This run uses the IHP SG13G2 PDK with a modified .lib file. The gates' delay, capacitance and power values were changed, so the results differ from those of the original IHP SG13G2. The other PDK files (.lef, .gds, wire RC) are unchanged.

**config.mk**
```make
export PLATFORM = ihp-sg13g2
export DESIGN_NAME = nibble_serial_adder
export DESIGN_NICKNAME = d
export VERILOG_FILES = /design/src/rtl/nibble_adder_pkg.sv /design/src/rtl/top_carry_select_adder.sv /design/src/rtl/nibble_serial_adder.sv
export SDC_FILE = /design/constraint.sdc
export NUM_CORES = 1
export LEC_CHECK = 0
export ABC_AREA = 0
export CAP_MARGIN = 20
export CORE_MARGIN = 24
export CORE_UTILIZATION = 60
export DETAILED_ROUTE_END_ITERATION = 6
export DONT_BUFFER_PORTS = 1
export GPL_ROUTABILITY_DRIVEN = 0
export GPL_TIMING_DRIVEN = 0
export HOLD_SLACK_MARGIN = 0.08
export LIB_FILES = /design/modified/sg13g2_stdcell_typ_1p20V_25C.lib
export PLACE_DENSITY = 0.89
export SYNTH_ARGS = -nofsm -noshare
export SYNTH_HDL_FRONTEND = slang
export SYNTH_SLANG_ARGS = --single-unit
```
**constraint.sdc**
```tcl
create_clock -name clk -period 2 [get_ports clk]
set_input_delay 0.4 -clock clk [delete_from_list [all_inputs] [get_ports clk]]
set_output_delay 0.4 -clock clk [all_outputs]
set_load 0.02 [all_outputs]
```
**src/rtl/nibble_adder_pkg.sv**
```systemverilog
// Shared constants and state encoding for the
// nibble-serial adder and its 4-bit datapath.
package nibble_adder_pkg;

  localparam int NIBBLE_W = 4;

  typedef enum logic [1:0] {
    IDLE = 2'b00,
    RUN  = 2'b01,
    DONE = 2'b10
  } nsa_state_t;

endpackage

```
**src/rtl/top_carry_select_adder.sv**
```systemverilog
// 4-bit carry-select adder: ripple low pair,
// precomputed upper pair for both carries.
module top_carry_select_adder (
  input  logic [3:0] a,
  input  logic [3:0] b,
  input  logic       cin,
  output logic [3:0] sum,
  output logic       cout
);

  logic [2:0] lo;
  logic [2:0] hi0;
  logic [2:0] hi1;

  // Low pair ripples; the low carry selects the upper result.
  always_comb begin
    lo  = {1'b0, a[1:0]} + {1'b0, b[1:0]} + {2'b00, cin};
    hi0 = {1'b0, a[3:2]} + {1'b0, b[3:2]};
    hi1 = {1'b0, a[3:2]} + {1'b0, b[3:2]} + 3'd1;
    sum[1:0] = lo[1:0];
    {cout, sum[3:2]} = lo[2] ? hi1 : hi0;
  end

endmodule

```
**src/rtl/nibble_serial_adder.sv**
```systemverilog
// Multi-cycle adder: one nibble per cycle through
// a 4-bit carry-select adder, LSB nibble first.
module nibble_serial_adder
  import nibble_adder_pkg::*;
#(
  parameter int WIDTH = 16
) (
  input  logic             clk,
  input  logic             rst_n,
  input  logic             in_valid,
  output logic             in_ready,
  input  logic [WIDTH-1:0] a,
  input  logic [WIDTH-1:0] b,
  input  logic             cin,
  output logic             out_valid,
  input  logic             out_ready,
  output logic [WIDTH-1:0] sum,
  output logic             cout,
  output logic             busy
);

  localparam int NIB = WIDTH / NIBBLE_W;
  localparam int CW  = (NIB > 1) ? $clog2(NIB) : 1;
  localparam logic [CW-1:0] LAST = CW'(NIB - 1);

  if ((WIDTH % NIBBLE_W) != 0 || WIDTH < NIBBLE_W) begin : g_bad_width
    $error("nibble_serial_adder: WIDTH must be a multiple of 4 and >= 4");
  end

  nsa_state_t state;
  logic [CW-1:0] cnt;
  logic carry;
  logic [WIDTH-1:0] a_sh;
  logic [WIDTH-1:0] b_sh;
  logic [WIDTH-1:0] sum_sh;
  logic [WIDTH-1:0] sum_sh_nx;
  logic [NIBBLE_W-1:0] nib;
  logic nib_co;

  top_carry_select_adder u_csa (
    .a    (a_sh[NIBBLE_W-1:0]),
    .b    (b_sh[NIBBLE_W-1:0]),
    .cin  (carry),
    .sum  (nib),
    .cout (nib_co)
  );

  // Handshake and status flags decode straight from state.
  always_comb begin
    in_ready  = (state == IDLE);
    out_valid = (state == DONE);
    busy      = (state != IDLE);
  end

  // New nibble enters at the top as the partial sum shifts down.
  always_comb begin
    sum_sh_nx = (sum_sh >> NIBBLE_W)
              | (WIDTH'(nib) << (WIDTH - NIBBLE_W));
  end

  // Control FSM plus operand/sum shift registers.
  always_ff @(posedge clk or negedge rst_n) begin
    if (!rst_n) begin
      state  <= IDLE;
      cnt    <= '0;
      carry  <= 1'b0;
      a_sh   <= '0;
      b_sh   <= '0;
      sum_sh <= '0;
      sum    <= '0;
      cout   <= 1'b0;
    end else begin
      unique case (state)
        IDLE: begin
          if (in_valid) begin
            a_sh  <= a;
            b_sh  <= b;
            carry <= cin;
            cnt   <= '0;
            state <= RUN;
          end
        end
        RUN: begin
          sum_sh <= sum_sh_nx;
          a_sh   <= a_sh >> NIBBLE_W;
          b_sh   <= b_sh >> NIBBLE_W;
          carry  <= nib_co;
          cnt    <= cnt + 1'b1;
          if (cnt == LAST) begin
            sum   <= sum_sh_nx;
            cout  <= nib_co;
            state <= DONE;
          end
        end
        DONE: begin
          if (out_ready) state <= IDLE;
        end
        default: state <= IDLE;
      endcase
    end
  end

endmodule

```
**ihp-sg13g2_excerpts/config.mk**
```make
# Some lines of ihp-sg13g2/config.mk
# The design's config.mk overrides what is set with ?=.
export DONT_USE_CELLS += \
sg13g2_lgcp_1 \
sg13g2_sighold \
sg13g2_slgcp_1 \
sg13g2_dfrbp_2
export IO_PLACER_V ?= Metal2
export IO_PLACER_H ?= Metal3
export CORE_MARGIN ?= 17.5
export PLACE_DENSITY ?= 0.65
export MIN_ROUTING_LAYER    ?= Metal2
export MAX_ROUTING_LAYER    ?= Metal5
```
**ihp-sg13g2_excerpts/tech.lef**
```lef
# Some lines of ihp-sg13g2/lef/sg13g2_tech.lef
LAYER Metal2
  TYPE ROUTING ;
  DIRECTION VERTICAL ;
  PITCH 0.48 ;
  WIDTH 0.20 ;
END Metal2
LAYER Metal3
  TYPE ROUTING ;
  DIRECTION HORIZONTAL ;
  PITCH 0.42 ;
  WIDTH 0.20 ;
END Metal3
LAYER Metal4
  TYPE ROUTING ;
  DIRECTION VERTICAL ;
  PITCH 0.48 ;
  WIDTH 0.20 ;
END Metal4
LAYER Metal5
  TYPE ROUTING ;
  DIRECTION HORIZONTAL ;
  PITCH 0.42 ;
  WIDTH 0.20 ;
END Metal5
# Some lines of ihp-sg13g2/lef/sg13g2_stdcell.lef
SITE CoreSite
  CLASS CORE ;
  SIZE 0.48 BY 3.78 ;
END CoreSite
```
**ihp-sg13g2_excerpts/setRC.tcl**
```tcl
# Some lines of ihp-sg13g2/setRC.tcl
# kohm/um and pF/um, for estimates until the routed wires are extracted.
set_layer_rc -layer Metal2 -resistance 2.53519E-03 -capacitance 1.69121E-04
set_layer_rc -layer Metal3 -resistance 1.54329E-03 -capacitance 1.82832E-04
set_layer_rc -layer Metal4 -resistance 6.31424E-04 -capacitance 1.66454E-04
set_layer_rc -layer Metal5 -resistance 6.84051E-04 -capacitance 8.57431E-05
set_wire_rc -signal -resistance 2.07259E-03 -capacitance 1.73072E-04
set_wire_rc -clock -resistance 2.48603E-03 -capacitance 1.44812E-04
```
**ihp-sg13g2_excerpts/modified/cells.lib**
```liberty
/* modified .lib: these are not the original PDK's values */
/* An excerpt, not the whole library; the values are the modified ones that the flow read. It holds,
   for a selection of cell families, the type with the most instances after synthesis (run 1). It
   also covers part of the worst setup path after synthesis (run 1). Delay tables are given for some
   arcs of that path, cut to the rows and columns near its slews and loads. Where several tables fit
   an arc's edges, the slowest sets its delay; tables that set no delay on this path are left out.
   The other tables are samples, cut to their first index points. Other cells, attributes and tables
   are omitted. */
/* /design/modified/sg13g2_stdcell_typ_1p20V_25C.lib (modified) */
library (sg13g2_stdcell_typ_1p20V_25C) {
  delay_model : table_lookup;
  capacitive_load_unit (1,pf);
  leakage_power_unit : "1pW";
  time_unit : "1ns";
  voltage_unit : "1V";
  nom_voltage : 1.2;
  power_lut_template (POWER_7x7ds1) {
    variable_1 : input_transition_time;
    variable_2 : total_output_net_capacitance;
  }
  lu_table_template (TIMING_DELAY_7x7ds1) {
    variable_1 : input_net_transition;
    variable_2 : total_output_net_capacitance;
  }
  power_lut_template (passive_POWER_7x1ds1) {
    variable_1 : input_transition_time;
  }
  cell (sg13g2_a21o_1) {
    area : 12.7008;
    pin (X) {
      direction : "output";
      function : "((A1*A2)+B1)";
      max_capacitance : 0.3;
      timing () {
        related_pin : "A2";
        timing_sense : positive_unate;
        timing_type : combinational;
        when : "!B1";
        cell_rise (TIMING_DELAY_7x7ds1) {
          index_1 ("0.0186, 0.0966");
          index_2 ("0.001, 0.0234, 0.039");
          values ( \
            "0.0762218, 0.13975, 0.179265", \
            "0.10612, 0.17003, 0.209542" \
          );
        }
      }
    }
    pin (A1) {
      direction : "input";
      capacitance : 0.00285346;
      rise_capacitance : 0.00284548;
      fall_capacitance : 0.00286145;
    }
    pin (A2) {
      direction : "input";
      capacitance : 0.00294771;
      rise_capacitance : 0.00299396;
      fall_capacitance : 0.00290144;
    }
    pin (B1) {
      direction : "input";
      capacitance : 0.00276321;
      rise_capacitance : 0.00283076;
      fall_capacitance : 0.00269568;
    }
  }
  cell (sg13g2_a21oi_1) {
    area : 9.072;
    cell_leakage_power : 270.166;
    pin (Y) {
      direction : "output";
      function : "!((A1*A2)+B1)";
      max_capacitance : 0.3;
    }
    pin (A1) {
      direction : "input";
      capacitance : 0.00316462;
      rise_capacitance : 0.00313522;
      fall_capacitance : 0.00319402;
    }
    pin (A2) {
      direction : "input";
      capacitance : 0.00320196;
      rise_capacitance : 0.00325061;
      fall_capacitance : 0.00315332;
    }
    pin (B1) {
      direction : "input";
      capacitance : 0.0030222;
      rise_capacitance : 0.00309624;
      fall_capacitance : 0.00294818;
    }
  }
  cell (sg13g2_and2_1) {
    area : 9.072;
    cell_leakage_power : 366.043;
    pin (X) {
      direction : "output";
      function : "(A*B)";
      max_capacitance : 0.3;
      timing () {
        related_pin : "A";
        timing_sense : positive_unate;
        timing_type : combinational;
        cell_rise (TIMING_DELAY_7x7ds1) {
          index_1 ("0.0186, 0.0966");
          index_2 ("0.001, 0.0234");
          values ( \
            "0.0503861, 0.102662", \
            "0.0748503, 0.127866" \
          );
        }
      }
    }
    pin (A) {
      direction : "input";
      capacitance : 0.00277139;
      rise_capacitance : 0.00277336;
      fall_capacitance : 0.00276941;
    }
    pin (B) {
      direction : "input";
      capacitance : 0.00276437;
      rise_capacitance : 0.00282256;
      fall_capacitance : 0.00270619;
    }
  }
  cell (sg13g2_buf_2) {
    area : 9.072;
    cell_leakage_power : 462.94;
    pin (X) {
      direction : "output";
      function : "A";
      max_capacitance : 0.6;
      timing () {
        related_pin : "A";
        timing_sense : positive_unate;
        timing_type : combinational;
        cell_rise (TIMING_DELAY_7x7ds1) {
          index_1 ("0.0186, 0.0966");
          index_2 ("0.001, 0.0468, 0.078");
          values ( \
            "0.0543863, 0.122416, 0.164868", \
            "0.0907031, 0.159781, 0.202187" \
          );
        }
      }
    }
    pin (A) {
      direction : "input";
      capacitance : 0.00277642;
      rise_capacitance : 0.00282278;
      fall_capacitance : 0.00273005;
    }
  }
  cell (sg13g2_dfrbpq_1) {
    area : 48.9888;
    cell_leakage_power : 1398.81;
    pin (Q) {
      direction : "output";
      function : "IQ";
      max_capacitance : 0.3;
      timing () {
        related_pin : "CLK";
        timing_sense : non_unate;
        timing_type : rising_edge;
        cell_rise (TIMING_DELAY_7x7ds1) {
          index_1 ("0.0186, 0.0966, 0.174");
          index_2 ("0.001, 0.0234, 0.039");
          values ( \
            "0.0969134, 0.137365, 0.164221", \
            "0.120207, 0.161015, 0.187943", \
            "0.136122, 0.176855, 0.203776" \
          );
        }
      }
    }
    pin (CLK) {
      direction : "input";
      capacitance : 0.00379446;
      rise_capacitance : 0.00406801;
      fall_capacitance : 0.00347532;
      internal_power () {
        rise_power (passive_POWER_7x1ds1) {
          index_1 ("0.0186, 0.0966");
          values ( \
            "0.00916884, 0.00884821" \
          );
        }
      }
    }
    pin (D) {
      direction : "input";
      capacitance : 0.00194488;
      rise_capacitance : 0.00193106;
      fall_capacitance : 0.00195872;
    }
    pin (RESET_B) {
      direction : "input";
      capacitance : 0.00696872;
      rise_capacitance : 0.00698233;
      fall_capacitance : 0.00695738;
    }
    ff (IQ,IQN) {
      clear : "RESET_B'";
      clocked_on : "CLK";
      next_state : "D";
    }
  }
  cell (sg13g2_inv_1) {
    area : 5.4432;
    cell_leakage_power : 161.288;
    pin (Y) {
      direction : "output";
      function : "!(A)";
      max_capacitance : 0.3;
    }
    pin (A) {
      direction : "input";
      capacitance : 0.00332624;
      rise_capacitance : 0.00338627;
      fall_capacitance : 0.00326622;
    }
  }
  cell (sg13g2_inv_2) {
    area : 7.2576;
    pin (Y) {
      direction : "output";
      function : "!(A)";
      max_capacitance : 0.6;
      timing () {
        related_pin : "A";
        timing_sense : negative_unate;
        timing_type : combinational;
        cell_rise (TIMING_DELAY_7x7ds1) {
          index_1 ("0.0186, 0.0966, 0.174");
          index_2 ("0.001, 0.0468");
          values ( \
            "0.0159148, 0.0750289", \
            "0.0299605, 0.112777", \
            "0.0367806, 0.142493" \
          );
        }
      }
    }
    pin (A) {
      direction : "input";
      capacitance : 0.00658286;
      rise_capacitance : 0.00670062;
      fall_capacitance : 0.00646509;
    }
  }
  cell (sg13g2_mux2_1) {
    area : 18.144;
    cell_leakage_power : 342.411;
    pin (X) {
      direction : "output";
      function : "(!S*A0)+(S*A1)";
      max_capacitance : 0.3;
      timing () {
        related_pin : "A0";
        timing_sense : positive_unate;
        timing_type : combinational;
        cell_rise (TIMING_DELAY_7x7ds1) {
          index_1 ("0.0186, 0.0966");
          index_2 ("0.001, 0.0234");
          values ( \
            "0.068431, 0.1296", \
            "0.0991918, 0.160649" \
          );
        }
      }
      internal_power () {
        related_pin : "S";
        rise_power (POWER_7x7ds1) {
          index_1 ("0.0186, 0.0966");
          index_2 ("0.001, 0.0234, 0.039");
          values ( \
            "0.00508299, 0.00529613, 0.00531153", \
            "0.00503184, 0.00523417, 0.00526687" \
          );
        }
      }
    }
    pin (A0) {
      direction : "input";
      capacitance : 0.00364252;
      rise_capacitance : 0.00369814;
      fall_capacitance : 0.00358688;
    }
    pin (A1) {
      direction : "input";
      capacitance : 0.00377884;
      rise_capacitance : 0.00383424;
      fall_capacitance : 0.00372344;
    }
    pin (S) {
      direction : "input";
      capacitance : 0.00661591;
      rise_capacitance : 0.00667653;
      fall_capacitance : 0.00655528;
    }
  }
  cell (sg13g2_nand2_1) {
    area : 7.2576;
    cell_leakage_power : 169.803;
    pin (Y) {
      direction : "output";
      function : "!(A*B)";
      max_capacitance : 0.3;
      timing () {
        related_pin : "B";
        timing_sense : negative_unate;
        timing_type : combinational;
        cell_fall (TIMING_DELAY_7x7ds1) {
          index_1 ("0.0186, 0.0966, 0.174");
          index_2 ("0.001, 0.0234");
          values ( \
            "0.0361127, 0.13202", \
            "0.0614852, 0.170012", \
            "0.0761903, 0.20225" \
          );
        }
      }
    }
    pin (A) {
      direction : "input";
      capacitance : 0.00372285;
      rise_capacitance : 0.00377666;
      fall_capacitance : 0.00366904;
    }
    pin (B) {
      direction : "input";
      capacitance : 0.00384177;
      rise_capacitance : 0.00399388;
      fall_capacitance : 0.00368966;
    }
  }
  cell (sg13g2_nor2b_1) {
    area : 9.072;
    cell_leakage_power : 282.66;
    pin (Y) {
      direction : "output";
      function : "!(A+!B_N)";
      max_capacitance : 0.3;
      timing () {
        related_pin : "A";
        timing_sense : negative_unate;
        timing_type : combinational;
        cell_rise (TIMING_DELAY_7x7ds1) {
          index_1 ("0.0186, 0.0966, 0.174");
          index_2 ("0.001, 0.0234");
          values ( \
            "0.02084, 0.0991719", \
            "0.0343699, 0.119982", \
            "0.0416636, 0.139713" \
          );
        }
      }
    }
    pin (A) {
      direction : "input";
      capacitance : 0.00344971;
      rise_capacitance : 0.00353691;
      fall_capacitance : 0.0033625;
    }
    pin (B_N) {
      direction : "input";
      capacitance : 0.0026738;
      rise_capacitance : 0.00270943;
      fall_capacitance : 0.00263817;
    }
  }
  cell (sg13g2_o21ai_1) {
    area : 9.072;
    cell_leakage_power : 167.165;
    pin (Y) {
      direction : "output";
      function : "!((A1+A2)*B1)";
      max_capacitance : 0.3;
      timing () {
        related_pin : "B1";
        timing_sense : negative_unate;
        timing_type : combinational;
        when : "(!A1 * A2)";
        cell_rise (TIMING_DELAY_7x7ds1) {
          index_1 ("0.0186, 0.0966");
          index_2 ("0.001, 0.0234");
          values ( \
            "0.0272598, 0.108018", \
            "0.0519917, 0.153146" \
          );
        }
      }
      internal_power () {
        related_pin : "B1";
        rise_power (POWER_7x7ds1) {
          index_1 ("0.0186, 0.0966");
          index_2 ("0.001, 0.0234");
          values ( \
            "0.000914854, 0.00119228", \
            "0.000832005, 0.00106478" \
          );
        }
      }
    }
    pin (A1) {
      direction : "input";
      capacitance : 0.00407958;
      rise_capacitance : 0.00419166;
      fall_capacitance : 0.00396749;
    }
    pin (A2) {
      direction : "input";
      capacitance : 0.00404213;
      rise_capacitance : 0.00426832;
      fall_capacitance : 0.00381593;
    }
    pin (B1) {
      direction : "input";
      capacitance : 0.00388365;
      rise_capacitance : 0.00399254;
      fall_capacitance : 0.00377476;
    }
  }
  cell (sg13g2_or2_1) {
    area : 9.072;
    cell_leakage_power : 196.47;
    pin (X) {
      direction : "output";
      function : "(A+B)";
      max_capacitance : 0.3;
      timing () {
        related_pin : "A";
        timing_sense : positive_unate;
        timing_type : combinational;
        cell_rise (TIMING_DELAY_7x7ds1) {
          index_1 ("0.0186, 0.0966");
          index_2 ("0.001, 0.0234");
          values ( \
            "0.03382, 0.0734046", \
            "0.0561182, 0.0960168" \
          );
        }
      }
    }
    pin (A) {
      direction : "input";
      capacitance : 0.00340687;
      rise_capacitance : 0.00339383;
      fall_capacitance : 0.0034199;
    }
    pin (B) {
      direction : "input";
      capacitance : 0.00317003;
      rise_capacitance : 0.00324156;
      fall_capacitance : 0.00309847;
    }
  }
  cell (sg13g2_xnor2_1) {
    area : 14.5152;
    cell_leakage_power : 360.319;
    pin (Y) {
      direction : "output";
      function : "!(A^B)";
      max_capacitance : 0.3;
      timing () {
        related_pin : "A";
        timing_sense : non_unate;
        timing_type : combinational;
        cell_rise (TIMING_DELAY_7x7ds1) {
          index_1 ("0.0186, 0.0966, 0.174");
          index_2 ("0.001, 0.0234");
          values ( \
            "0.0527642, 0.180823", \
            "0.0794797, 0.212026", \
            "0.0960758, 0.238976" \
          );
        }
      }
    }
    pin (A) {
      direction : "input";
      capacitance : 0.00556557;
      rise_capacitance : 0.00559843;
      fall_capacitance : 0.00553271;
    }
    pin (B) {
      direction : "input";
      capacitance : 0.00503743;
      rise_capacitance : 0.00505851;
      fall_capacitance : 0.00501634;
    }
  }
}
```
(results with the modified .lib)
; ---- Word-level counts from Yosys, hierarchy flattened
; Index checks and enable logic that the tools add are counted.
[totals]
elab_cells = 39
register_bits = 70
inputBits = 37
out_inout_bits = 20
[op_classes]
add_sub_neg = 5
muxes = 13
n_bitwise = 1
n_eq_ne = 6
n_reduce_logical = 6
[op_table]
columns = cell, count
row1 = case mux 16 bit (2 select lines), 2
row2 = 2-to-1 mux 16 bit, 2
row3 = bitwise OR 12 x 16 -> 16 bit, 1
row4 = 2-to-1 mux 2 bit, 4
row5 = adder 2 x 2 -> 3 bit, 2
row6 = case mux 2 bit (3 select lines), 1
row7 = == test 2 bit (second input constant), 2
row8 = inequality test 2 bit (second input constant), 2
row9 = case mux 2 bit (2 select lines), 1
row10 = AND reduction 2 bit, 2
row11 = nonzero test 2 bit, 2
row12 = adder 3 x 1 -> 3 bit, 1
row13 = adder 3 x 1 -> 3 bit (second input constant), 1
row14 = 2-to-1 mux 3 bit, 1
row15 = AND reduction 3 bit, 1
row16 = adder 2 x 1 -> 2 bit (second input constant), 1
row17 = == test 2 x 1 -> 1 bit (second input constant), 1
row18 = zero test 2 bit, 1
row19 = inequality test 2 x 1 -> 1 bit (second input constant), 1
row20 = case mux 1 bit (2 select lines), 1
row21 = 2-to-1 mux 1 bit, 1

; ---- Depth between registers and ports, before layout
; Gate-level depths: netlist (run 1).
[depth]
word_depth = 4
depth_mapped = 6
mapped_depth_nobuf = 4

; ---- By module
; From an unflattened synthesis (run 1), not the netlist that was laid out.
[hier_totals]
hier_cells = 283
area_unflattened_um2 = 5602.7
[by_module_without_submodules]
columns = mod, area_per_inst_um2, cells_each, n_inst, seq_area_each_um2
row1 = nibble_serial_adder, 5317.9, 258, 1, 3233.3
row2 = top_carry_select_adder, 284.7, 25, 1, 0.0

; ---- Worst setup path after synthesis (run 1)
; No wires, ideal clock.
[synth_timing]
path_kind = input to register
start = input in_valid
end = register a_sh[0]
cell_stages = 6
arrival_ps = 861
setup_slack_ps = 1059
setup_ps = 80
t_required_ps = 1920
n_path_buf = 2
path_cell_list = inv_2 a21o_1 buf_2 buf_2 nand2_1 o21ai_1
[synth_via]
elab_chain_cells = 2
[synth_rtl]
columns = element, line_no
row1 = start: declaration, nibble_serial_adder.sv:10  ; input logic in_valid,
row2 = inequality test 2 bit (no source line), n/a
row3 = AND reduction 2 bit (no source line), n/a
row4 = end signal: assignment, nibble_serial_adder.sv:85  ; a_sh <= a_sh >> NIBBLE_W;
row5 = end: declaration, nibble_serial_adder.sv:33  ; logic [WIDTH-1:0] a_sh;
; Every way passes these cells.
; A chain may end at the register's enable or synchronous reset.

; ---- Worst setup path after layout (run 1)
[layout_timing]
start = register state[1]
end = output in_ready
[layout_via]
elab_chain_cells = 1
[layout_rtl]
columns = element, line_no
row1 = start: declaration, nibble_serial_adder.sv:30  ; nsa_state_t state;
row2 = start signal: assignment, nibble_serial_adder.sv:64  ; state <= IDLE;
row3 = start signal: assignment, nibble_serial_adder.sv:80  ; state <= RUN;
row4 = start signal: assignment, nibble_serial_adder.sv:92  ; state <= DONE;
row5 = zero test 2 bit, nibble_serial_adder.sv:50  ; in_ready = (state == IDLE);
row6 = end: declaration, nibble_serial_adder.sv:11  ; output logic in_ready,
; Every way passes these cells.

; ---- Cells and area after synthesis (run 1), for the excerpt's cell types
[synth_cell_usage]
columns = cell, count, area_um2
row1 = dfrbpq_1, 66, 3233.3
row2 = nand2_1, 42, 304.8
row3 = o21ai_1, 41, 372.0
row4 = mux2_1, 24, 435.5
row5 = a21oi_1, 24, 217.7
row6 = and2_1, 22, 199.6
row7 = buf_2, 10, 90.7
row8 = xnor2_1, 6, 87.1
row9 = inv_1, 5, 27.2
row10 = nor2b_1, 4, 36.3
row11 = a21o_1, 2, 25.4
row12 = or2_1, 1, 9.1
row13 = inv_2, 1, 7.3
row14 = other types (11), 36, 407.8
row15 = all cells, 284, 5453.6

; ---- Worst setup path after synthesis (run 1), arc by arc
; No wires, ideal clock.
[synth_path_start]
path_kind = input to register
input_arrival_ns = 0.4000
[synth_path_arcs]
columns = cell, pins, edges, in_slew_ns, load_cap_pF, arc_delay_ns
row1 = inv_2, A to Y, fall to rise, 0.0000, 0.0293, 0.0456
row2 = a21o_1, A2 to X, rise to rise, 0.0559, 0.0028, 0.0957
row3 = buf_2, A to X, rise to rise, 0.0254, 0.0181, 0.0830
row4 = buf_2, A to X, rise to rise, 0.0470, 0.0399, 0.1258
row5 = nand2_1, B to Y, rise to fall, 0.0883, 0.0038, 0.0721
row6 = o21ai_1, B1 to Y, fall to rise, 0.0426, 0.0019, 0.0385
[synth_capture]
arrival_ns = 0.8606
t_required_ns = 1.9197
setup_slack_ns = 1.0590

(results with the modified .lib)
==> results of run 1 <==
[layout by cell type, fill, tap and decap left out, types with 2 or more instances in the layout]
| cell type | instances |
|---|---|
| dfrbpq_1 | 66 |
| nand2_1 | 42 |
| o21ai_1 | 41 |
| mux2_1 | 24 |
| a21oi_1 | 24 |
| and2_1 | 22 |
| buf_1 | 19 |
| buf_4 | 19 |
| buf_8 | 17 |
| a22oi_1 | 12 |
| buf_2 | 10 |
| xnor2_1 | 6 |
| inv_1 | 5 |
| nor2b_1 | 4 |
| nand2b_1 | 4 |
| nor2_1 | 4 |
| xor2_1 | 3 |
| nand3_1 | 2 |
| a21o_1 | 2 |
| a221oi_1 | 2 |
[kinds of logic (layout without fill, tap and decap cells)]
group,Yosys count,in the layout,synth area share [%]
DFF,66,66,59.3
AOI/OAI and AO/OA,81,81,14.2
buffers and inverters,23,71,4.06
and+or+nand+nor,81,81,12.1
muxes,24,24,7.98
xor gates and xnor gates,9,9,2.40
[cell type report]
cell class | count | share of cell area, %
plain buffers | 17 | 3.03
flip-flops and latches | 66 | 52.4
repair buffers | 17 | 2.00
inverters | 6 | 0.558
multi-input cells | 195 | 32.4
clock buffers | 31 | 9.64
[how the worst max path moves through the flow]
stage,slack [ps],end,cells past startpoint
after global placement,970,a_sh[11]$_DFFE_PN0P_,6
after global routing,480,in_ready,5
after detailed placement,630,a_sh[11]$_DFFE_PN0P_,8
after floorplan,1060,a_sh[0]$_DFFE_PN0P_,6
after CTS,570,in_ready,5
final,590,in_ready,5
[state kept, by name, summed over array words and instances (netlist names)]
register and count:
a_sh 16, b_sh 16, carry 1, cnt 2, cout 1, state 2, sum 16, sum_sh 12
[worst max-delay path: cells and delay by family, from the launching register on]
| kind | cells | cell delay [ps] |
|---|---|---|
| simple gates | 1 | 110 |
| buf+inv | 4 | 460 |
| flops | 1 | 110 |
[power by group]
group | internal (mW) | switching [mW] | total (mW)
registers | 2.17 | 0.383 | 2.56
logic | 0.455 | 0.827 | 1.28
clock network | 0.478 | 0.454 | 0.932
total | 3.11 | 1.66 | 4.77
[cell usage after synthesis, drive strengths merged]
cell type  number  area (um^2)
and3            1         12.7
xor2            3         43.5
buf            17          187
or2             1         9.07
nand2b          4         36.3
xnor2           6         87.1
nand2          42          305
inv             6         34.5
and2           22          200
mux2           24          435
a21o            2         25.4
nor2            4         29.0
nand3           2         18.1
a22oi          12          130
o21ai          41          372
a221oi          2         29.0
a21oi          24          218
dfrbpq         66         3230
nor2b           5         49.0
[per-layer routing]
| layer | GRT usage [%] | part of all wire [%] | vias up | wire (um) |
|---|---|---|---|---|
| Metal2 | 17.5 | 52 | 948 | 5170 |
| Metal3 | 11.1 | 45 | 56 | 4440 |
| Metal4 | 0.0917 | 3.3 | 0 | 328 |
| Metal1 | - | - | 1117 | - |
| Metal5 | 0 | 0 | - | 0 |
[through the flow]
stage | power (mW) | util (%) | setup slack, ps
finish | 4.77 | 71.6 | 587
global placement | 3.71 | 63.3 | 968
global route | 5.06 | 71.6 | 483
floorplan | 3.45 | - | 1060
detailed placement | 3.86 | 64.7 | 629
CTS | 4.81 | 71.6 | 567
==> out/summary.txt, run 1 <==
Area occupied by registers - 3230 um^2
Die width - 143 um
Routed wire per std cell - 30.0 um
Routed via count divided by cell count - 6.39
Sequential area share after synthesis - 59.3%
Vias - 2,121
Num CTS Buffers - 17
Fin. Hold Viols - 0
Max-cap violations - 0
Tapcell Cnt - 0
Filler cells - 368
First-pass GRT wire length - 15,400 um
Layout cell share with drive strength beyond 1 - 14.5%
Critical path fanouts, max - 8
Number of buffers added on ports - 0
CTS root buffer - buf_4
Final hold slack - 136 ps
Resized Gates After CTS - 0
Total wire length - 9950 um
R2R setup slack - 790 ps
Normalized max-slew margin - 89.4%
Reg clk slew, reported paths - 30 ps
Ant. Diodes - 0
Highest-delay cell along the critical path - buf_1
Core Area - 8620 um^2
Final Max Tran Viols - 0
Pwr dens - 773 nW/um^2
Die height - 143 um
Vias in the first global route - 2,229
Layout area overhead - 13.2%
RR Startpoint - state[1]$_DFFE_PN0P_
Worst setup startpoint - state[1]$_DFFE_PN0P_
Register bit total from synthesis - 66
Area occupied by multi-input gates - 2000 um^2
VDD IR max - 4.92 mV
Post-DP Area - 5580 um^2
Setup TNS - 0 ps
Max-fanout violation count - 1
Fin cells - 332
Netlist cell types - 24
Max stage delay on crit path - 170 ps
Setup crit start kind - register
Synthesized area - 5450 um^2
Result of the run - finished, violations left
Register-to-Register Path Depth - 7
Worst path required time - 1600 ps
Category of the critical setup timing path - reg2out
H-tree Lvls - 4
Violated checks - fanout limit
Pleak - 427 nW
Worst skew pair latency - 330 ps
Most frequent CP cell - buf_1
Clock tree sinks - 66
CTS tree - done
YS warnings - 1
# DRC - 0
Unrepaired setup endpoints after global routing - no
Overflow after GRT - 0
Largest net degree at the start of global routing - 67
Layout Skew - 5.66 ps
FF-to-FF End - sum_sh[6]$_DFFE_PN0P_
I/O pins - 57
Global Route Usage Sum - 7.00%
Slew @ Worst Pin - 266 ps
Pre-Repair DR Iteration Count - 4
Endpoints failing setup - 0
Crit share post-route - 70.6%
Die ar. - 20,500 um^2
Std cell rows - 24
Worst EP arrival - 1010 ps
Post-DP HPWL - 7520 um
Hold-fix buffers, CTS - 0
Final #Nets - 357
Tmin final - 1410 ps
Cell count after synthesis - 284
Antenna violations before repair - 0
Tightest Hold Check Type - in2async
Mean Syn Cell Area - 19.2 um^2
CP Capture Type - primary output
CTS max path bufs - 2
Post-Syn Nets - 321
Cells along the critical path - buf_4 -> buf_1 -> buf_1 -> or2_1 -> inv_1
Fmax - 708 MHz
Remaining antenna violation count after routing - 0
Starting Density - 63.3%
Setup bufs post-CTS - 0
Final instance area - 6170 um^2
Initial drt markers - 150
Placed Cells incl. Taps - 301
Note: power is estimated with default switching activity, not from simulation.
==> run 2, diff against run 1 <==
Clock period 2 ns to 1.3 ns, I/O delays scaled along.
(results with the modified .lib)
==> run 2 against run 1 <==
Against the previous run:
- the flow finishes with violations (hold timing, fanout limit)
- die area stayed put
- setup slack lost 500 ps
- first-iteration DRC count increased by 37%
- critical path type is now reg2reg
==> out/summary.txt, run 2 (same netlist as run 1, synthesis figures left out) <==
Worst EP arrival - 1470 ps (was 1010 ps)
Clock network fraction of total power - 19.3% (was 19.5%)
Result of the run - finished, violations left (unchanged)
Largest net degree at the start of global routing - 67 (unchanged)
Max-cap violations - 0 (unchanged)
Final hold slack - -3.92 ps (was 136 ps)
Setup crit start kind - register (unchanged)
Layout area overhead - 22.7% (was 13.2%)
Unrepaired setup endpoints after global routing - no (unchanged)
Category of the critical setup timing path - reg2reg (was reg2out)
Final Max Tran Viols - 0 (unchanged)
CP Capture Type - register (was primary output)
Tapcell Cnt - 0 (unchanged)
Vias in the first global route - 2,366 (was 2,229)
Clock tree sinks - 66 (unchanged)
Worst path required time - 1560 ps (was 1600 ps)
Sequential Power Share - 53.1% (was 53.6%)
Highest-delay cell along the critical path - buf_1 (unchanged)
Initial drt markers - 206 (was 150)
I/O pins - 57 (unchanged)
Die height - 143 um (unchanged)
Final #Nets - 388 (was 357)
VDD IR max - 7.77 mV (was 4.92 mV)
CTS tree - done (unchanged)
CTS max path bufs - 2 (unchanged)
Tmin final - 1210 ps
Tightest Hold Check Type - in2async (unchanged)
Logic pwr share - 27.6% (was 26.9%)
Pre-Repair DR Iteration Count - 4 (unchanged)
Worst skew pair latency - 330 ps (about the same)
Routed wire per std cell - 29.7 um (was 30.0 um)
Area occupied by registers - 3230 um^2 (unchanged)
# DRC - 0 (unchanged)
Max stage delay on crit path - 210 ps (was 170 ps)
First-pass GRT wire length - 16,300 um (was 15,400 um)
Setup TNS - 0 ps (unchanged)
Filler cells - 329 (was 368)
Most frequent cells in the layout - dfrbpq_1 (66), nand2_1 (42), o21ai_1 (41) (unchanged)
Layout cell share with drive strength beyond 1 - 14.0% (was 14.5%)
Register-to-Register Path Depth - 7 (unchanged)
Vias - 2,329 (was 2,121)
Fin. Hold Viols - 2 (was 0)
Worst path bufs/invs - 5 (was 4)
Commonest non-fill, non-tap cell in the layout - dfrbpq_1 (unchanged)
Violated checks - hold timing, fanout limit (was fanout limit)
Pwr dens - 1110 nW/um^2 (was 773 nW/um^2)
Core Area - 8620 um^2 (unchanged)
Total wire length - 10,800 um (was 9950 um)
Overflow after GRT - 0 (unchanged)
Number of buffers added on ports - 0 (unchanged)
Global Route Usage Sum - 7.39% (was 7.00%)
Num CTS Buffers - 17 (unchanged)
Net switching fraction of the power - 35.2% (was 34.9%)
CP top delay family - buffers and inverters (unchanged)
Slew @ Worst Pin - 267 ps (was 266 ps)
CTS root buffer - buf_4 (unchanged)
Endpoints failing setup - 0 (unchanged)
Stages on worst setup path - 7 (was 5)
Post-DP HPWL - 7520 um (unchanged)
Cells along the critical path - buf_4 -> nand2b_1 -> buf_4 -> buf_1 -> buf_8 -> buf_1 -> mux2_1 (was buf_4 -> buf_1 -> buf_1 -> or2_1 -> inv_1)
Fmax - 824 MHz
Routed via count divided by cell count - 6.42 (was 6.39)
Starting Density - 63.3% (unchanged)
Std cell rows - 24 (unchanged)
Remaining antenna violation count after routing - 0 (unchanged)
Worst setup startpoint - state[1]$_DFFE_PN0P_ (unchanged)
Normalized max-slew margin - 89.4% (about the same)
Crit share post-route - 93.4%
Largest registers - a_sh: 16 flops, b_sh: 16 flops, sum: 16 flops (unchanged)
Die ar. - 20,500 um^2 (unchanged)
Ant. Diodes - 0 (unchanged)
RR Startpoint - state[1]$_DFFE_PN0P_ (unchanged)
Reg clk slew, reported paths - 30 ps (about the same)
Overall power - 7.42 mW (was 4.77 mW)
Layout Skew - 2.90 ps (was 5.66 ps)
Pint - 4.81 mW (was 3.11 mW)
FF-to-FF End - sum_sh[6]$_DFFE_PN0P_ (unchanged)
Pleak - 395 nW (was 427 nW)
Max-fanout violation count - 1 (unchanged)
H-tree Lvls - 4 (unchanged)
Antenna violations before repair - 0 (unchanged)
Critical path fanouts, max - 8 (unchanged)
R2R setup slack - 90 ps (was 790 ps)
Area occupied by multi-input gates - 2000 um^2 (unchanged)
Die width - 143 um (unchanged)
NetSw - 2.61 mW (was 1.66 mW)
[run 2: worst register-to-register path: cells and delay by family, from the launching register on]
family / cells / stage delay [ps]
DFF: 1 / 110
muxes: 1 / 190
and+or+nand+nor: 1 / 110
buffers and inverters: 5 / 730
[run 2: power by group through the flow]
stage	combinational, mW	clock [mW]	sequential [mW]
CTS	2.02	1.46	3.96
floorplan	1.50	0	3.80
finish	2.05	1.43	3.94
global route	2.28	1.54	4.04
global placement	1.78	0	3.93
detailed placement	1.96	0	3.98
[run 2: layout make-up]
type	count	share of cell area, %
Multi-Input combinational cell	195	29.9
Sequential cell	66	48.3
Buffer	17	2.79
Timing Repair Buffer	48	9.55
Inverter	6	0.542
Clock buffer	31	8.90
[run 2: worst max path at each step]
stage / slack, ps / endpoint
after floorplan: 500 / a_sh[0]$_DFFE_PN0P_
after global placement: 410 / a_sh[11]$_DFFE_PN0P_
after detailed placement: 70 / a_sh[11]$_DFFE_PN0P_
after CTS: 7 / in_ready
after global routing: 10 / sum_sh[8]$_DFFE_PN0P_
final: 90 / sum_sh[6]$_DFFE_PN0P_
[run 2: routing by layer]
| metal | track usage (%) | up-vias | wire, um |
|---|---|---|---|
| Metal1 | - | 1183 | - |
| Metal2 | 19.2 | 1054 | 5680 |
| Metal3 | 11.2 | 92 | 4510 |
| Metal4 | 0.137 | 0 | 576 |
| Metal5 | 0 | - | 0 |
[run 2: stage by stage]
step | util (%) | cell area, um^2 | worst slack (ps) | hold slack, ps | std cells
global route | 77.6 | 6690 | 13.8 | -22.1 | 363
detailed placement | 64.7 | 5580 | 69.5 | 205 | 301
global placement | 63.3 | 5450 | 408 | 202 | 284
finish | 77.6 | 6690 | 86.4 | -3.92 | 363
CTS | 76.9 | 6630 | 6.71 | 4.82 | 360
floorplan | - | 5450 | 499 | 194 | 284
[run 2: repair_timing]
action                     4_1_cts  5_1_grt
hold endpoints to repair        94       69
gates resized for setup          0        4
hold buffers                    28        3
setup buffers                    0        0
setup endpoints to repair        0        1
==> run 3, diff against run 2 <==
Settings changed: PLACE_DENSITY 0.89 to 0.86.
(results with the modified .lib)
==> run 3 against run 2 <==
Against the previous run:
- the run still ends with hold timing, fanout limit unresolved
- global-route usage up 0.23 points
- cell count rose by 0.28%
- register-to-register slack better by 60 ps
- count of clock-buffer cells in the layout unchanged
- combinational power about the same
- critical endpoint is now in_ready
- largest cell class unchanged
- highest routed layer unchanged
==> out/summary.txt, run 3 (same netlist as run 1, synthesis figures left out) <==
Placed Cells incl. Taps - 301 (unchanged)
Highest-delay cell along the critical path - buf_4 (was buf_1)
VDD IR max - 6.80 mV (was 7.77 mV)
Layout cell share with drive strength beyond 1 - 14.0% (about the same)
Pwr dens - 1110 nW/um^2 (about the same)
Commonest non-fill, non-tap cell in the layout - dfrbpq_1 (unchanged)
Most frequent CP cell - buf_4
Routed wire per std cell - 30.2 um (was 29.7 um)
CP Capture Type - primary output (was register)
Final WS setup - 73.8 ps (was 86.4 ps)
Slew @ Worst Pin - 246 ps (was 267 ps)
Critical path fanouts, max - 8 (unchanged)
Vias in the first global route - 2,366 (unchanged)
Starting Density - 63.3% (unchanged)
FF-to-FF End - sum_sh[9]$_DFFE_PN0P_ (was sum_sh[6]$_DFFE_PN0P_)
Worst path required time - 1040 ps (was 1560 ps)
Number of buffers added on ports - 0 (unchanged)
Fmax - 816 MHz (was 824 MHz)
Unrepaired setup endpoints after global routing - no (unchanged)
Crit share post-route - 94.3% (was 93.4%)
Final Max Tran Viols - 0 (unchanged)
CTS max path bufs - 2 (unchanged)
Util after Layout - 77.8% (was 77.6%)
Fin cells - 364 (was 363)
Max-fanout violation count - 1 (unchanged)
Max stage delay on crit path - 140 ps (was 210 ps)
Worst skew pair latency - 330 ps (about the same)
# DRC - 0 (unchanged)
Endpoints failing setup - 0 (unchanged)
R2R setup slack - 150 ps (was 90 ps)
Largest net degree at the start of global routing - 67 (unchanged)
Normalized max-slew margin - 90.2% (was 89.4%)
CTS root buffer - buf_4 (unchanged)
Max-cap violations - 0 (unchanged)
Layout Skew - 4.01 ps (was 2.90 ps)
Total wire length - 11,000 um (was 10,800 um)
Initial drt markers - 194 (was 206)
Die ar. - 20,500 um^2 (unchanged)
Routed via count divided by cell count - 6.42 (about the same)
Final #Nets - 389 (was 388)
Worst EP arrival - 970 ps (was 1470 ps)
Pleak - 398 nW (was 395 nW)
Antenna violations before repair - 0 (unchanged)
Register-to-Register Path Depth - 7 (unchanged)
DP Worst Slack - 43.2 ps (was 69.5 ps)
Tightest Hold Check Type - in2async (unchanged)
Core Area - 8620 um^2 (unchanged)
Largest registers - a_sh: 16 flops, b_sh: 16 flops, sum: 16 flops (unchanged)
Tmin final - 1230 ps (was 1210 ps)
Clock tree sinks - 66 (unchanged)
Overflow after GRT - 0 (unchanged)
Ant. Diodes - 0 (unchanged)
Global Route Usage Sum - 7.63% (was 7.39%)
Category of the critical setup timing path - reg2out (was reg2reg)
Setup crit start kind - register (unchanged)
First-pass GRT wire length - 16,800 um (was 16,300 um)
Remaining antenna violation count after routing - 0 (unchanged)
Violated checks - hold timing, fanout limit (unchanged)
Result of the run - finished, violations left (unchanged)
Die height - 143 um (unchanged)
CTS tree - done (unchanged)
Vias - 2,337 (was 2,329)
Final hold slack - -1.15 ps (was -3.92 ps)
Num CTS Buffers - 17 (unchanged)
Std cell rows - 24 (unchanged)
Setup TNS - 0 ps (unchanged)
Fin. Hold Viols - 10 (was 2)
Layout area overhead - 23.0% (was 22.7%)
Die width - 143 um (unchanged)
Pre-Repair DR Iteration Count - 4 (unchanged)
Post-DP HPWL - 7500 um (was 7520 um)
Cells along the critical path - buf_4 -> buf_1 -> buf_4 -> or2_1 -> inv_1 (was buf_4 -> nand2b_1 -> buf_4 -> buf_1 -> buf_8 -> buf_1 -> mux2_1)
Tapcell Cnt - 0 (unchanged)
H-tree Lvls - 4 (unchanged)
RR Startpoint - state[1]$_DFFE_PN0P_ (unchanged)
Most frequent cells in the layout - dfrbpq_1 (66), nand2_1 (42), o21ai_1 (41) (unchanged)
I/O pins - 57 (unchanged)
Reg clk slew, reported paths - 40 ps (was 30 ps)
[run 3: cell count changes in the layout (fill, tap and decap cells not counted), sizes merged]
| cell | before | now |
|---|---|---|
| dlygate4sd3 | 31 | 32 |
[run 3: where the power goes]
part / internal [mW] / switching [mW]
logic: 0.736 / 1.33
registers: 3.34 / 0.594
clock network: 0.735 / 0.697
[run 3: worst max path at each step]
| stage | startpoint | to | slack (ps) | depth (start not counted) |
|---|---|---|---|---|
| finish | state[1]$_DFFE_PN0P_ | in_ready | 70 | 5 |
| global route | state[1]$_DFFE_PN0P_ | in_ready | 4 | 5 |
| CTS | state[0]$_DFFE_PN0P_ | in_ready | 20 | 4 |
| detailed placement | state[1]$_DFFE_PN0P_ | sum_sh[7]$_DFFE_PN0P_ | 40 | 7 |
| global placement | in_valid | a_sh[4]$_DFFE_PN0P_ | 400 | 6 |
| floorplan | in_valid | a_sh[0]$_DFFE_PN0P_ | 500 | 6 |
[run 3: what timing repair did]
| action | in CTS | in global routing |
|---|---|---|
| setup buffers | 0 | 0 |
| hold buffers | 30 | 2 |
| endpoints found under the hold margin | 96 | 68 |
| resized for setup | 1 | 3 |
| pin swaps | 0 | 0 |
| endpoints found under the setup margin | 1 | 5 |
[run 3: worst max-delay path: cells and delay by family, from the launching register on]
family	cells	cell delay (ps)
flip-flops	1	110
buffers and inverters	4	440
AND/OR/NAND/NOR	1	90
[run 3: cell type report]
cell class / count / area [um^2]
repair buffers: 49 / 657
plain buffers: 17 / 187
inverters: 6 / 34.5
fillers: 314 / 1920
flip-flops and latches: 66 / 3230
multi-input cells: 195 / 2000
clock buffers: 31 / 595
[run 3: layer usage]
layer / global-route usage, % / wire length [um] / vias up / share of wire [%]
Metal1: - / - / 1180 / -
Metal2: 20.1 / 6090 / 1084 / 55
Metal3: 11.2 / 4480 / 73 / 41
Metal4: 0.367 / 426 / 0 / 3.9
Metal5: 0 / 0 / - / 0
[run 3: metrics by stage]
stage | instance area (um^2) | hold WS [ps] | power (mW)
2_1_floorplan | 5450 | 194 | 5.30
3_3_place_gp | 5450 | 201 | 5.72
3_5_place_dp | 5580 | 206 | 5.95
4_1_cts | 6660 | 12.5 | 7.43
5_1_grt | 6710 | -17.6 | 7.87
6_report | 6710 | -1.15 | 7.44
